<file path="src/rtl/decm.sv">
// decm: RV32I decode stage. Takes an instruction and its PC from fetch,
// reads rs1/rs2 combinationally and registers an execute command bundle
// in a one-entry valid/ready pipeline register with branch flush.
// Optional feature macro: DECM_ILLEGAL_EN adds illegal_o, which flags
// instructions decoded as unsupported NOPs.
module decm (
    input  logic        clk_i,
    input  logic        rst_i,
    input  logic        input_valid_i,
    output logic        input_ready_o,
    input  logic [31:0] instr_i,
    input  logic [31:0] pc_i,
    output logic [4:0]  reg_raddr1_o,
    output logic [4:0]  reg_raddr2_o,
    input  logic [31:0] reg_rdata1_i,
    input  logic [31:0] reg_rdata2_i,
    input  logic        flush_i,
    input  logic        output_ready_i,
    output logic        output_valid_o,
`ifdef DECM_ILLEGAL_EN
    output logic        illegal_o,
`endif
    output logic [31:0] alu_operand1_o,
    output logic [31:0] alu_operand2_o,
    output logic [2:0]  alu_op_o,
    output logic        alu_sub_o,
    output logic        alu_shift_left_o,
    output logic        alu_signed_shift_o,
    output logic [2:0]  branch_cond_o,
    output logic [19:0] branch_offset_o,
    output logic        result_write_o,
    output logic [4:0]  result_addr_o
);

    localparam logic [6:0] OPC_LUI    = 7'b0110111;
    localparam logic [6:0] OPC_AUIPC  = 7'b0010111;
    localparam logic [6:0] OPC_JAL    = 7'b1101111;
    localparam logic [6:0] OPC_BRANCH = 7'b1100011;
    localparam logic [6:0] OPC_OPIMM  = 7'b0010011;
    localparam logic [6:0] OPC_OP     = 7'b0110011;

    localparam logic [2:0] COND_NONE = 3'b000;
    localparam logic [2:0] COND_JAL  = 3'b001;
    localparam logic [2:0] COND_BEQ  = 3'b010;
    localparam logic [2:0] COND_BNE  = 3'b011;

    typedef struct packed {
        logic [31:0] op1;
        logic [31:0] op2;
        logic [2:0]  alu_op;
        logic        sub;
        logic        shl;
        logic        sra;
        logic [2:0]  cond;
        logic [19:0] offset;
        logic        wr;
        logic [4:0]  rd;
`ifdef DECM_ILLEGAL_EN
        logic        illegal;
`endif
    } cmd_t;

    logic [6:0]  opcode;
    logic [2:0]  funct3;
    logic [31:0] u_imm;
    logic [31:0] i_imm;
    logic [31:0] shamt;
    logic        rd_nz;
    logic        nop;
    cmd_t        dec;

    logic        valid_q, valid_d;
    cmd_t        cmd_q, cmd_d;
    logic        in_xfer, out_xfer;

    assign opcode = instr_i[6:0];
    assign funct3 = instr_i[14:12];
    assign u_imm  = {instr_i[31:12], 12'b0};
    assign i_imm  = {{20{instr_i[31]}}, instr_i[31:20]};
    assign shamt  = {27'b0, instr_i[24:20]};
    assign rd_nz  = (instr_i[11:7] != 5'd0);

    assign reg_raddr1_o = instr_i[19:15];
    assign reg_raddr2_o = instr_i[24:20];

    assign input_ready_o = !valid_q || output_ready_i;
    assign in_xfer       = input_valid_i && input_ready_o;
    assign out_xfer      = valid_q && output_ready_i;

    // Instruction decode into a command bundle; unsupported encodings collapse to a NOP
    always_comb begin
        dec    = '0;
        nop    = 1'b0;
        dec.rd = instr_i[11:7];
        case (opcode)
            OPC_LUI: begin
                dec.op2 = u_imm;
                dec.wr  = rd_nz;
            end
            OPC_AUIPC: begin
                dec.op1 = pc_i;
                dec.op2 = u_imm;
                dec.wr  = rd_nz;
            end
            OPC_JAL: begin
                dec.op1    = pc_i;
                dec.op2    = 32'd4;
                dec.cond   = COND_JAL;
                dec.offset = {instr_i[31], instr_i[19:12], instr_i[20], instr_i[30:21]};
                dec.wr     = rd_nz;
            end
            OPC_BRANCH: begin
                dec.op1    = reg_rdata1_i;
                dec.op2    = reg_rdata2_i;
                dec.sub    = 1'b1;
                dec.offset = {{8{instr_i[31]}}, instr_i[31], instr_i[7],
                              instr_i[30:25], instr_i[11:8]};
                case (funct3)
                    3'b000:         dec.cond = COND_BEQ;
                    3'b001:         dec.cond = COND_BNE;
                    3'b010, 3'b011: nop = 1'b1;
                    // 100..111 map one-to-one onto BLT, BGE, BLTU, BGEU
                    default:        dec.cond = funct3;
                endcase
            end
            OPC_OPIMM: begin
                dec.op1    = reg_rdata1_i;
                dec.op2    = i_imm;
                dec.alu_op = funct3;
                dec.wr     = rd_nz;
                if (funct3 == 3'b001) begin
                    dec.shl = 1'b1;
                    dec.op2 = shamt;
                end
                if (funct3 == 3'b101) begin
                    dec.sra = instr_i[30];
                    dec.op2 = shamt;
                end
            end
            OPC_OP: begin
                dec.op1    = reg_rdata1_i;
                dec.op2    = reg_rdata2_i;
                dec.alu_op = funct3;
                dec.wr     = rd_nz;
                dec.sub    = (funct3 == 3'b000) && instr_i[30];
                dec.shl    = (funct3 == 3'b001);
                dec.sra    = (funct3 == 3'b101) && instr_i[30];
            end
            default: nop = 1'b1;
        endcase
        if (nop) begin
            dec    = '0;
            dec.rd = instr_i[11:7];
`ifdef DECM_ILLEGAL_EN
            dec.illegal = 1'b1;
`endif
        end
    end

    // Pipeline register next state: flush beats a new transfer, which beats drain
    always_comb begin
        valid_d = valid_q;
        cmd_d   = cmd_q;
        if (flush_i) begin
            valid_d = 1'b0;
        end else if (in_xfer) begin
            valid_d = 1'b1;
            cmd_d   = dec;
        end else if (out_xfer) begin
            valid_d = 1'b0;
        end
    end

    // State register with synchronous reset
    always_ff @(posedge clk_i) begin
        if (rst_i) begin
            valid_q <= 1'b0;
            cmd_q   <= '0;
        end else begin
            valid_q <= valid_d;
            cmd_q   <= cmd_d;
        end
    end

    assign output_valid_o     = valid_q;
    assign alu_operand1_o     = cmd_q.op1;
    assign alu_operand2_o     = cmd_q.op2;
    assign alu_op_o           = cmd_q.alu_op;
    assign alu_sub_o          = cmd_q.sub;
    assign alu_shift_left_o   = cmd_q.shl;
    assign alu_signed_shift_o = cmd_q.sra;
    assign branch_cond_o      = cmd_q.cond;
    assign branch_offset_o    = cmd_q.offset;
    assign result_write_o     = cmd_q.wr;
    assign result_addr_o      = cmd_q.rd;
`ifdef DECM_ILLEGAL_EN
    assign illegal_o          = cmd_q.illegal;
`endif

endmodule

</file>
<file path="config.mk">
export PLATFORM = ihp-sg13g2
export DESIGN_NAME = decm
export DESIGN_NICKNAME = d
export VERILOG_FILES = /design/src/rtl/decm.sv
export SDC_FILE = /design/constraint.sdc
export NUM_CORES = 1
export LEC_CHECK = 0
export ABC_AREA = 1
export BUFFER_PORTS_ARGS = -buffer_cell sg13g2_buf_2
export CORE_MARGIN = 20
export CORE_UTILIZATION = 30
export DETAILED_ROUTE_END_ITERATION = 16
export HOLD_SLACK_MARGIN = 0.05
export SLEW_MARGIN = 20
export SYNTH_ARGS = -nofsm -noshare
export SYNTH_HDL_FRONTEND = slang
export SYNTH_SLANG_ARGS = --single-unit
</file>
<file path="constraint.sdc">
create_clock -name clk_i -period 2 [get_ports clk_i]
set_clock_uncertainty 0.05 [all_clocks]
set_input_delay 0.2 -clock clk_i [delete_from_list [all_inputs] [get_ports clk_i]]
set_output_delay 0.2 -clock clk_i [all_outputs]
set_load 0.02 [all_outputs]
</file>
---- Word level (Yosys, flattened, before mapping) ----
Index checks and enable logic that the tools add are counted.
word-level totals
  register bits after elaboration ......... 100
  bits in latches ......................... 0
  memory bits (writable) .................. 0
  memory bits (read-only) ................. 0
  bits of input ports ..................... 133
  memories ................................ 0
operators by class
  add/subtract/negate cells ............... 0
  $mul .................................... 0
  div/mod/pow operators ................... 0
  $lt $le $gt $ge ......................... 0
  equality and inequality tests ........... 10
  shift operators ......................... 0
  muxes and demuxes ....................... 17
  bitwise operators ....................... 1
  reduce and logical (&&, ||, !) cells .... 18
operators by type and width
  cell                                                                   count
  32-bit case mux with 4 select lines                                    1
  99-bit two-way mux                                                     1
  32-bit two-way mux                                                     2
  32-bit case mux with 2 select lines                                    1
  23-bit case mux with 2 select lines                                    1
  7-bit by 5-bit equality test with 1-bit output, second input constant  2
  7-bit by 6-bit equality test with 1-bit output, second input constant  2
  7-bit equality test, second input constant                             2
  2-bit OR reduction                                                     6
  3-bit case mux with 3 select lines                                     1
  3-bit by 2-bit equality test with 1-bit output, second input constant  2
  1-bit two-way mux                                                      6
  5-bit nonzero test                                                     1
  5-bit OR reduction                                                     1
  1-bit logical AND                                                      4
  1-bit case mux with 2 select lines                                     2
  2-bit case mux with 2 select lines                                     1
  3-bit by 1-bit equality test with 1-bit output, second input constant  1
  3-bit equality test, second input constant                             1
  3-bit zero test                                                        1
  3-bit two-way mux                                                      1
  3-bit OR reduction                                                     1
  2-bit AND reduction                                                    1
  2-bit nonzero test                                                     1
  other kinds (3)                                                        3

---- Logic depth before layout (Yosys ltp) ----
Gate-level depths: netlist of run 1.
  depth in word-level cells ............... 5
  mapped depth ............................ 12
  depth with buffers taken out ............ 10

---- Worst setup path before layout of run 1 ----
OpenSTA, ideal clock, no wires.
  kind .................................... register to register
  from .................................... reg valid_q (netlist: output_valid_o)
  to ...................................... reg cmd_q (netlist bit alu_operand2_o[10])
  setup time .............................. 126 ps
  arrival time ............................ 1,066 ps
  required time ........................... 1,824 ps
  setup slack ............................. 758 ps
  stages on the path, launching flop included .. 9
  buffers on the path ..................... 3
  clock period less this slack ............ 1,242 ps
  path through ............................ dfrbpq_1 -> nand2_1 -> nand3_1 -> buf_2 -> inv_1 -> buf_2 -> buf_1 -> nand3_1 -> a21oi_1
on the way
  longest elaborated chain between the ends .. 4
RTL lines
  element                               RTL line  source
  start, declared                       72        logic valid_q, valid_d;
  start signal, assigned                180       valid_q <= valid_d;
  1-bit zero test                       86        assign input_ready_o = !valid_q || output_ready_i;
  1-bit logical OR                      86
  via input_ready_o                     10        output logic input_ready_o,
  1-bit logical AND                     87        assign in_xfer = input_valid_i && input_ready_o;
  2-bit AND reduction (no source line)  -
  end signal, assigned                  181       cmd_q <= cmd_d;
  end, declared                         73        cmd_t cmd_q, cmd_d;
The timed path passes the listed nets, and every way through them passes these cells.
A chain may end at the register's enable or synchronous reset.

---- Worst setup path after layout of run 1 ----
  from .................................... in flush_i
  to ...................................... reg cmd_q (netlist bit branch_offset_o[0])
on the way
  longest elaborated chain between the ends .. 2
RTL lines
  element                               RTL line  source
  start, declared                       17        input logic flush_i,
  1-bit inverter (no source line)       -
  2-bit AND reduction (no source line)  -
Every way passes these cells.

==> impl_metrics.env, run 1 <==
export IMPL_vias=5912
export IMPL_final_common_cell="buf_2"
export IMPL_arrival_ns=1.76
export IMPL_die_x_um=222.0
export IMPL_grt_antenna_before_repair=0
export IMPL_slew_headroom=0.8785
export IMPL_grt_ovfl_total=0
export IMPL_port_buffers=243
export IMPL_cts_buffers=17
export IMPL_dpl_hpwl_mm=25.25
export IMPL_period_share=0.8235
export IMPL_cts_path_max_buffers=2
export IMPL_violations="fanout limit"
export IMPL_synth_cell_types=25
export IMPL_place_congestion=0.5760
export IMPL_total_power_mw=4.887
export IMPL_power_density_nw_per_um2=348.4
export IMPL_synthCells=727
export IMPL_cts_root_buf="buf_8"
export IMPL_wire_per_inst_um=26.45
export IMPL_rsz0062_at_grt="false"
export IMPL_setup_violations_final=0
export IMPL_dr_wl_metal4_um=837
export IMPL_placedCellCount=1085
export IMPL_cts_sinks=100
export IMPL_drc=0
export IMPL_critical_path_class="input port to register"
export IMPL_antenna_cells=0
export IMPL_fin_setup_tns_ns=0
export IMPL_first_iter_violations=327
export IMPL_worst_pin_slew_ns=0.3046
export IMPL_worstPathRequired_ns=2.12
export IMPL_syn_area_um2=9934
export IMPL_period_needed_ns=1.647
export IMPL_grt_pass1_wl_mm=43.04
export IMPL_dr_max_layer_used="Metal5"
export IMPL_hold_depth=2
export IMPL_layout_common_cells="buf_2, nand2_1, a21oi_1, dfrbpq_1, tiehi"
export IMPL_final_area_um2=14030
export IMPL_cts_post_setup_buffers_inserted=0
export IMPL_p_leak_nw=1200
export IMPL_ant_nets=0
export IMPL_hold_ws_ns=0.06396
export IMPL_avgSynthCellArea_um2=13.66
export IMPL_core_area_um2=32230
export IMPL_start_kind="input port"
export IMPL_syn_to_final_growth_pct=41.21
export IMPL_ff2ff_path_depth=8
export IMPL_maxCapViolations=0
export IMPL_dieArea_um2=49270
export IMPL_drtPass1Iterations=4
export IMPL_post_route_util=0.4352
export IMPL_hold_viol=0
export IMPL_ys_ff_latch=100
export IMPL_metal3_length_mm=13.26
export IMPL_wl_metal2_mm=15.84
export IMPL_h_tree_depth=4
export IMPL_ir_drop_uv=17680
export IMPL_cts_tree="built"
export IMPL_pre_cts_ws_ns=0.3578
export IMPL_num_rows=47
export IMPL_nWellTaps=0
export IMPL_ctsResizeCount=0
export IMPL_vias_per_cell=5.218
export IMPL_setup_ws_ns=0.3530
export IMPL_placed_area_um2=12900
export IMPL_io_pins=244
export IMPL_seq_area_frac_synth=0.4932
export IMPL_crit_fanout=8
export IMPL_wl_mm=29.97
export IMPL_nets=1256
export IMPL_fmax_mhz=607.2
export IMPL_grt_pass1_vias=5924
export IMPL_hp_class="input port to register"
export IMPL_die_h_um=222.0
export IMPL_hold_buffers=19
export IMPL_drive_gt1_frac=0.2418
export IMPL_clkSlewWorstSetupHoldPaths_ns=0.03
export IMPL_grt_max_degree=17
export IMPL_initial_core_util=0.3082
export IMPL_final_cells=1133
export IMPL_endpoint_kind="register"
export IMPL_grt_usage=0.07880
export IMPL_yosysWarnings=1
export IMPL_drv_fanout=1
export IMPL_outcome="complete, but fails checks"
export IMPL_clk_latency_ns=0.30
export IMPL_maxSlewViolCount=0
-- layout make-up --
cell class	count	area, um2
clock buffers	17	749.3
clock inverters	12	65.32
fillers	2048	18210
inverters	67	366.5
multi-input cells	497	4130
flip-flops and latches	100	4899
tie cells	100	725.8
repair buffers	340	3092
-- cell usage after synthesis --
library cell	instances	share of area
a21oi_1	115	0.11
a221oi_1	1	0.0015
a22oi_1	2	0.0022
and2_1	3	0.0027
buf_1	49	0.036
buf_2	9	0.0082
buf_8	4	0.0095
dfrbpq_1	100	0.49
inv_1	66	0.036
inv_2	1	0.00073
nand2_1	214	0.16
nand2_2	1	0.0011
nand2b_1	5	0.0046
nand3_1	60	0.055
nand3b_1	1	0.0013
nand4_1	1	0.0011
nor2_1	22	0.016
nor2_2	2	0.0022
nor2b_1	3	0.0027
nor2b_2	1	0.0013
nor3_1	10	0.0091
nor3_2	3	0.0049
nor4_1	2	0.0022
o21ai_1	51	0.047
tiehi	1	0.00073
-- critical path: stages --
cell and delay, ns:
dlygate4sd3_1 0.36, buf_2 0.08, inv_1 0.03, nand3_1 0.20, buf_1 0.22, buf_1 0.18
buf_1 0.16, nor3_1 0.14, o21ai_1 0.10, a21oi_1 0.08
-- final timing paths --
path | endpoint | from | slack (ns)
worst max-delay path | branch_offset_o[0] | flush_i | 0.35
worst min-delay path | branch_offset_o[1] | rst_i | 0.06
worst max register to register | branch_offset_o[8] | output_valid_o | 0.46
worst min register to register | alu_operand1_o[18] | alu_operand1_o[18] | 0.25
-- flip-flops by register name (all words and copies together) (netlist names) --
name / flops
alu_operand1_o: 32
alu_operand2_o: 32
branch_offset_o: 20
result_addr_o: 5
alu_op_o: 3
branch_cond_o: 3
alu_shift_left_o: 1
alu_signed_shift_o: 1
alu_sub_o: 1
output_valid_o: 1
result_write_o: 1
-- power by group --
part | internal (mW) | total, mW | switching [mW]
clock network | 1.22 | 1.85 | 0.631
registers | 2.72 | 2.73 | 0.00523
logic | 0.131 | 0.310 | 0.179
total | 4.07 | 4.89 | 0.815
-- cells by family (layout without fill, tap and decap cells) --
group,after synthesis,after routing,share of synthesized area
other,1,100,0.0007306
flip-flops,100,100,0.4932
buffers and inverters,129,436,0.09041
AO/OA/AOI/OAI,169,169,0.1552
AND/OR/NAND/NOR,328,328,0.2605
-- per-layer routing --
| layer | track usage | up-vias |
|---|---|---|
| Metal1 | - | 3121 |
| Metal2 | 0.1966 | 2639 |
| Metal3 | 0.1261 | 148 |
| Metal4 | 0 | 4 |
| Metal5 | 0 | - |
No activity file was read; power rests on OpenSTA's default activity.
==> run 2: changes to the inputs <==
clock period = 1.7 ns   (was 2 ns; I/O delays follow)
==> run 2 against run 1 <==
- the run still ends with fanout limit unresolved
- final area grew 0.74%
- die area unchanged
- first-iteration DRC count fell by 27%
- hold slack gained 0.014 ns
- sequential power grew 18%
- non-clock buffer count grew 5
- sequential cell count stayed put
- register-to-register slack lost 0.22 ns
- via count decreased by 0.34%
- clock power rose by 17%
==> impl_metrics.env, run 2 (same netlist as run 1, synthesis figures left out) <==
export IMPL_vias=5892
export IMPL_hp_class="input port to register"
export IMPL_arrival_ns=1.68
export IMPL_first_iter_violations=239
export IMPL_antenna_cells=0
export IMPL_start_kind="input port"
export IMPL_drc=0
export IMPL_clk_latency_ns=0.30
export IMPL_grt_pass1_wl_mm=43.82
export IMPL_hold_viol=0
export IMPL_fmax_mhz=637.5
export IMPL_die_h_um=222.0
export IMPL_cp_slowest_cell="dlygate4sd3_1"
export IMPL_cts_post_setup_buffers_inserted=0
export IMPL_cts_root_buf="buf_8"
export IMPL_drtPass1Iterations=4
export IMPL_final_common_cell="buf_2"
export IMPL_p_leak_nw=1200
export IMPL_rsz0062_at_grt="false"
export IMPL_dpl_hpwl_mm=25.15
export IMPL_crit_fanout=8
export IMPL_pre_cts_ws_ns=0.1770
export IMPL_period_needed_ns=1.569
export IMPL_nWellTaps=0
export IMPL_grt_ovfl_total=0
export IMPL_cts_path_max_buffers=2
export IMPL_h_tree_depth=4
export IMPL_grt_pass1_vias=6097
export IMPL_die_x_um=222.0
export IMPL_drv_fanout=1
export IMPL_slew_headroom=0.8739
export IMPL_period_share=0.9227
export IMPL_cts_buffers=17
export IMPL_violations="fanout limit"
export IMPL_maxCapViolations=0
export IMPL_grt_usage=0.07968
export IMPL_power_density_nw_per_um2=407.3
export IMPL_ir_drop_uv=9312
export IMPL_wl_mm=30.10
export IMPL_cp_depth=11
export IMPL_layout_common_cells="buf_2, nand2_1, a21oi_1, dfrbpq_1, tiehi"
export IMPL_critical_path_class="input port to register"
export IMPL_syn_to_final_growth_pct=42.25
export IMPL_clkSlewWorstSetupHoldPaths_ns=0.03
export IMPL_initial_core_util=0.3082
export IMPL_setup_ws_ns=0.1314
export IMPL_hold_start="instr_i[12]"
export IMPL_r2r_slack_ns=0.24
export IMPL_endpoint_kind="register"
export IMPL_nets=1261
export IMPL_n_fill_cell=2045
export IMPL_num_rows=47
export IMPL_ant_nets=0
export IMPL_path_cells="dlygate4sd3_1, buf_2, inv_1, nand3_1, buf_1, inv_1, buf_8, buf_2, buf_2, o21ai_1, a21oi_1"
export IMPL_ctsResizeCount=0
export IMPL_worst_pin_slew_ns=0.3161
export IMPL_path_delay_family="buffers and inverters"
export IMPL_cts_tree="built"
export IMPL_ff2ff_path_depth=9
export IMPL_maxSlewViolCount=0
export IMPL_r2r_end="result_addr_o[3]"
export IMPL_outcome="complete, but fails checks"
export IMPL_grt_antenna_before_repair=0
export IMPL_port_buffers=243
export IMPL_rr_startpoint="output_valid_o"
export IMPL_endpoint="result_addr_o[3]"
export IMPL_place_congestion=0.5746
export IMPL_vias_per_cell=5.178
export IMPL_fin_setup_tns_ns=0
export IMPL_dieArea_um2=49270
export IMPL_max_stage_delay_ns=0.36
export IMPL_core_area_um2=32230
export IMPL_setup_violations_final=0
export IMPL_cts_sinks=100
export IMPL_io_pins=244
export IMPL_wire_per_inst_um=26.45
export IMPL_startpoint="flush_i"
export IMPL_cpMostUsedCell="buf_2"
export IMPL_grt_max_degree=17
export IMPL_worstPathRequired_ns=1.82
export IMPL_drive_gt1_frac=0.2504
export IMPL_crit_buf_inv=8
-- run 2: cell types whose count changed in the layout (fill, tap and decap cells not counted) --
cell | previous run | this run
buf_8 | 1 | 3
dlygate4sd3_1 | 19 | 21
buf_1 | 72 | 64
buf_2 | 249 | 258
-- run 2: worst min path at each step --
stage,slack [ns],cells after the start,endpoint
final,0.08,3,alu_op_o[0]
after global routing,0.06,3,alu_op_o[0]
after CTS,0.05,3,alu_op_o[0]
after detailed placement,0.24,2,alu_operand1_o[10]
after global placement,0.24,2,alu_operand1_o[8]
after floorplan,0.18,1,output_valid_o
-- run 2: cell type report --
class / instances / area (um2) / area share
Clock buffer: 17 / 749.3 / 0.05303
Timing Repair Buffer: 345 / 3195 / 0.2261
Tie cell: 100 / 725.8 / 0.05136
Multi-Input combinational cell: 497 / 4130 / 0.2922
Inverter: 67 / 366.5 / 0.02594
Clock inverter: 12 / 65.32 / 0.004623
Sequential cell: 100 / 4899 / 0.3467
-- run 2: layer usage --
metal   vias up  GRT usage  routed length [um]
Metal2     2679     0.1963               16190
Metal5        -          0                   4
Metal4        2  0.0009004                 378
Metal3       85     0.1287               13530
Metal1     3126          -                   -
-- run 2: through the flow --
stage	total power, mW	area [um2]	hold WS [ns]	instances	util
global placement	3.578	12970	0.2408	1088	0.4025
detailed placement	3.581	12970	0.2446	1088	0.4025
global route	5.936	14130	0.05759	1138	0.4384
floorplan	3.392	10650	0.1787	826	-
CTS	5.802	14130	0.05190	1138	0.4384
finish	5.756	14130	0.07780	1138	0.4384
-- run 2: what timing repair did --
item	4_1_cts	5_1_grt
setup endpoints to repair	0	0
hold buffers	21	0
endpoints found under the hold margin	20	0
-- run 2: worst register-to-register path, stage by stage, from the launching register on --
cell,delay [ns]
dfrbpq_1,0.19
nand2_1,0.06
nand3_1,0.22
buf_1,0.19
inv_1,0.14
buf_8,0.12
buf_2,0.10
buf_2,0.13
o21ai_1,0.07
a21oi_1,0.08
-- run 2: report_power, final --
group	switching (mW)	internal [mW]	total, mW
Clock	0.738	1.43	2.17
Sequential	0.00683	3.20	3.21
Combinational	0.214	0.161	0.375
Total	0.959	4.80	5.76
==> run 3: changes to the inputs <==
CORE_ASPECT_RATIO = 1.4   (was unset)
TNS_END_PERCENT = 30   (was unset)
==> run 3 against run 2 <==
- worst setup slack improved by 0.12 ns
- utilization increased by 0.29 points
- final area increased by 1.5%
- register-to-register slack improved by 0.04 ns
- via count increased by 2.6%
- die area increased by 0.42%
- critical endpoint is now alu_operand2_o[27]
- largest power group unchanged
- power increased by 0.36%
- critical path depth decreased by 1
- the flow still finishes with violations (fanout limit)
- largest cell class unchanged
- final cell count increased by 1.5%
- sequential share of layout area decreased by 0.52 points
==> impl_metrics.env, run 3 (same netlist as run 1, synthesis figures left out) <==
export IMPL_initial_core_util=0.3055
export IMPL_hp_class="input port to register"
export IMPL_cts_tree="built"
export IMPL_clkSlewWorstSetupHoldPaths_ns=0.03
export IMPL_layout_common_cells="buf_2, nand2_1, a21oi_1, dfrbpq_1, tiehi"
export IMPL_maxSlewViolCount=0
export IMPL_maxCapViolations=0
export IMPL_port_buffers=243
export IMPL_grt_max_degree=17
export IMPL_ctsResizeCount=0
export IMPL_total_power_mw=5.777
export IMPL_nWellTaps=0
export IMPL_die_h_um=255.3
export IMPL_grt_pass1_wl_mm=44.52
export IMPL_clk_latency_ns=0.31
export IMPL_grt_antenna_before_repair=0
export IMPL_drv_fanout=1
export IMPL_cts_path_max_buffers=2
export IMPL_worstPathRequired_ns=1.83
export IMPL_outcome="complete, but fails checks"
export IMPL_io_pins=244
export IMPL_metal3_length_mm=12.45
export IMPL_vias=6048
export IMPL_drive_gt1_frac=0.2459
export IMPL_fmax_mhz=691.0
export IMPL_setup_violations_final=0
export IMPL_arrival_ns=1.58
export IMPL_p_leak_nw=1203
export IMPL_core_area_um2=32510
export IMPL_hold_viol=0
export IMPL_cts_buffers=17
export IMPL_rsz0062_at_grt="false"
export IMPL_ir_drop_uv=3406
export IMPL_r2r_slack_ns=0.28
export IMPL_syn_to_final_growth_pct=44.42
export IMPL_wl_metal2_mm=17.35
export IMPL_critical_path_class="input port to register"
export IMPL_violations="fanout limit"
export IMPL_h_tree_depth=4
export IMPL_cpMostUsedCell="buf_2"
export IMPL_drc=0
export IMPL_vias_per_cell=5.236
export IMPL_dieArea_um2=49480
export IMPL_fin_setup_tns_ns=0
export IMPL_dr_wl_metal4_um=952
export IMPL_wl_mm=30.76
export IMPL_period_needed_ns=1.447
export IMPL_die_x_um=193.8
export IMPL_max_stage_delay_ns=0.36
export IMPL_cp_slowest_cell="dlygate4sd3_1"
export IMPL_place_congestion=0.5588
export IMPL_grt_pass1_vias=6061
export IMPL_grt_usage=0.08177
export IMPL_path_delay_family="buffers and inverters"
export IMPL_crit_fanout=8
export IMPL_antenna_cells=0
export IMPL_dpl_hpwl_mm=25.73
export IMPL_start_kind="input port"
export IMPL_final_common_cell="buf_2"
export IMPL_post_route_util=0.4412
export IMPL_cts_sinks=100
export IMPL_n_fill_cell=2076
export IMPL_period_share=0.8513
export IMPL_ant_nets=0
export IMPL_crit_buf_inv=5
export IMPL_slew_headroom=0.8791
export IMPL_first_iter_violations=360
export IMPL_cts_root_buf="buf_8"
export IMPL_grt_ovfl_total=0
export IMPL_worst_pin_slew_ns=0.3030
export IMPL_power_density_nw_per_um2=402.7
export IMPL_wire_per_inst_um=26.63
export IMPL_num_rows=56
export IMPL_path_cells="dlygate4sd3_1, buf_2, inv_1, nor2_1, nor2b_2, nor3_2, buf_1, buf_2, nand2_1, a21oi_1"
export IMPL_endpoint_kind="register"
export IMPL_nets=1278
export IMPL_drtPass1Iterations=4
## run 3: tightest hold or removal path, stage by stage
cell and delay [ns]:
buf_2 0.08, a21oi_1 0.08, a21oi_1 0.07
## run 3: power breakdown
part / internal (mW) / switching (mW)
logic: 0.172 / 0.218
registers: 3.20 / 0.00638
clock network: 1.43 / 0.743
total: 4.81 / 0.967
## run 3: per-stage QoR
stage / cells / area, um2 / setup WS (ns) / hold WS (ns)
floorplan: 826 / 10650 / 0.4576 / 0.1787
global placement: 1098 / 13090 / 0.04732 / 0.2410
detailed placement: 1098 / 13090 / 0.03533 / 0.2451
CTS: 1149 / 14260 / 0.01438 / 0.05423
global route: 1155 / 14350 / 0.1033 / 0.05124
finish: 1155 / 14350 / 0.2527 / 0.07509
## run 3: path summary, 6_finish.rpt
check	from	cells after the start	to
worst min-delay path	instr_i[24]	3	alu_operand2_o[4]
worst max-delay path	instr_i[13]	10	alu_operand2_o[27]
worst min register to register	alu_operand1_o[23]	2	alu_operand1_o[23]
worst max register to register	output_valid_o	9	alu_operand1_o[10]
## run 3: timing repair
item                       CTS  global route
hold buffers                22             4
setup endpoints to repair    0            34
hold endpoints to repair    21             5
setup buffers                0             2
## run 3: layout make-up
class	count	area (um2)	area share
clock buffers	17	749.3	0.05223
multi-input cells	497	4130	0.2878
clock inverters	12	65.32	0.004553
tie cells	100	725.8	0.05059
flip-flops and latches	100	4899	0.3415
inverters	67	366.5	0.02555
repair buffers	362	3411	0.2378
## run 3: per-layer routing
layer	GRT usage	vias to the layer above	share of wire
Metal5	0	-	0
Metal3	0.1180	149	0.40
Metal1	-	3168	-
Metal4	0.002390	0	0.031
Metal2	0.2164	2731	0.56
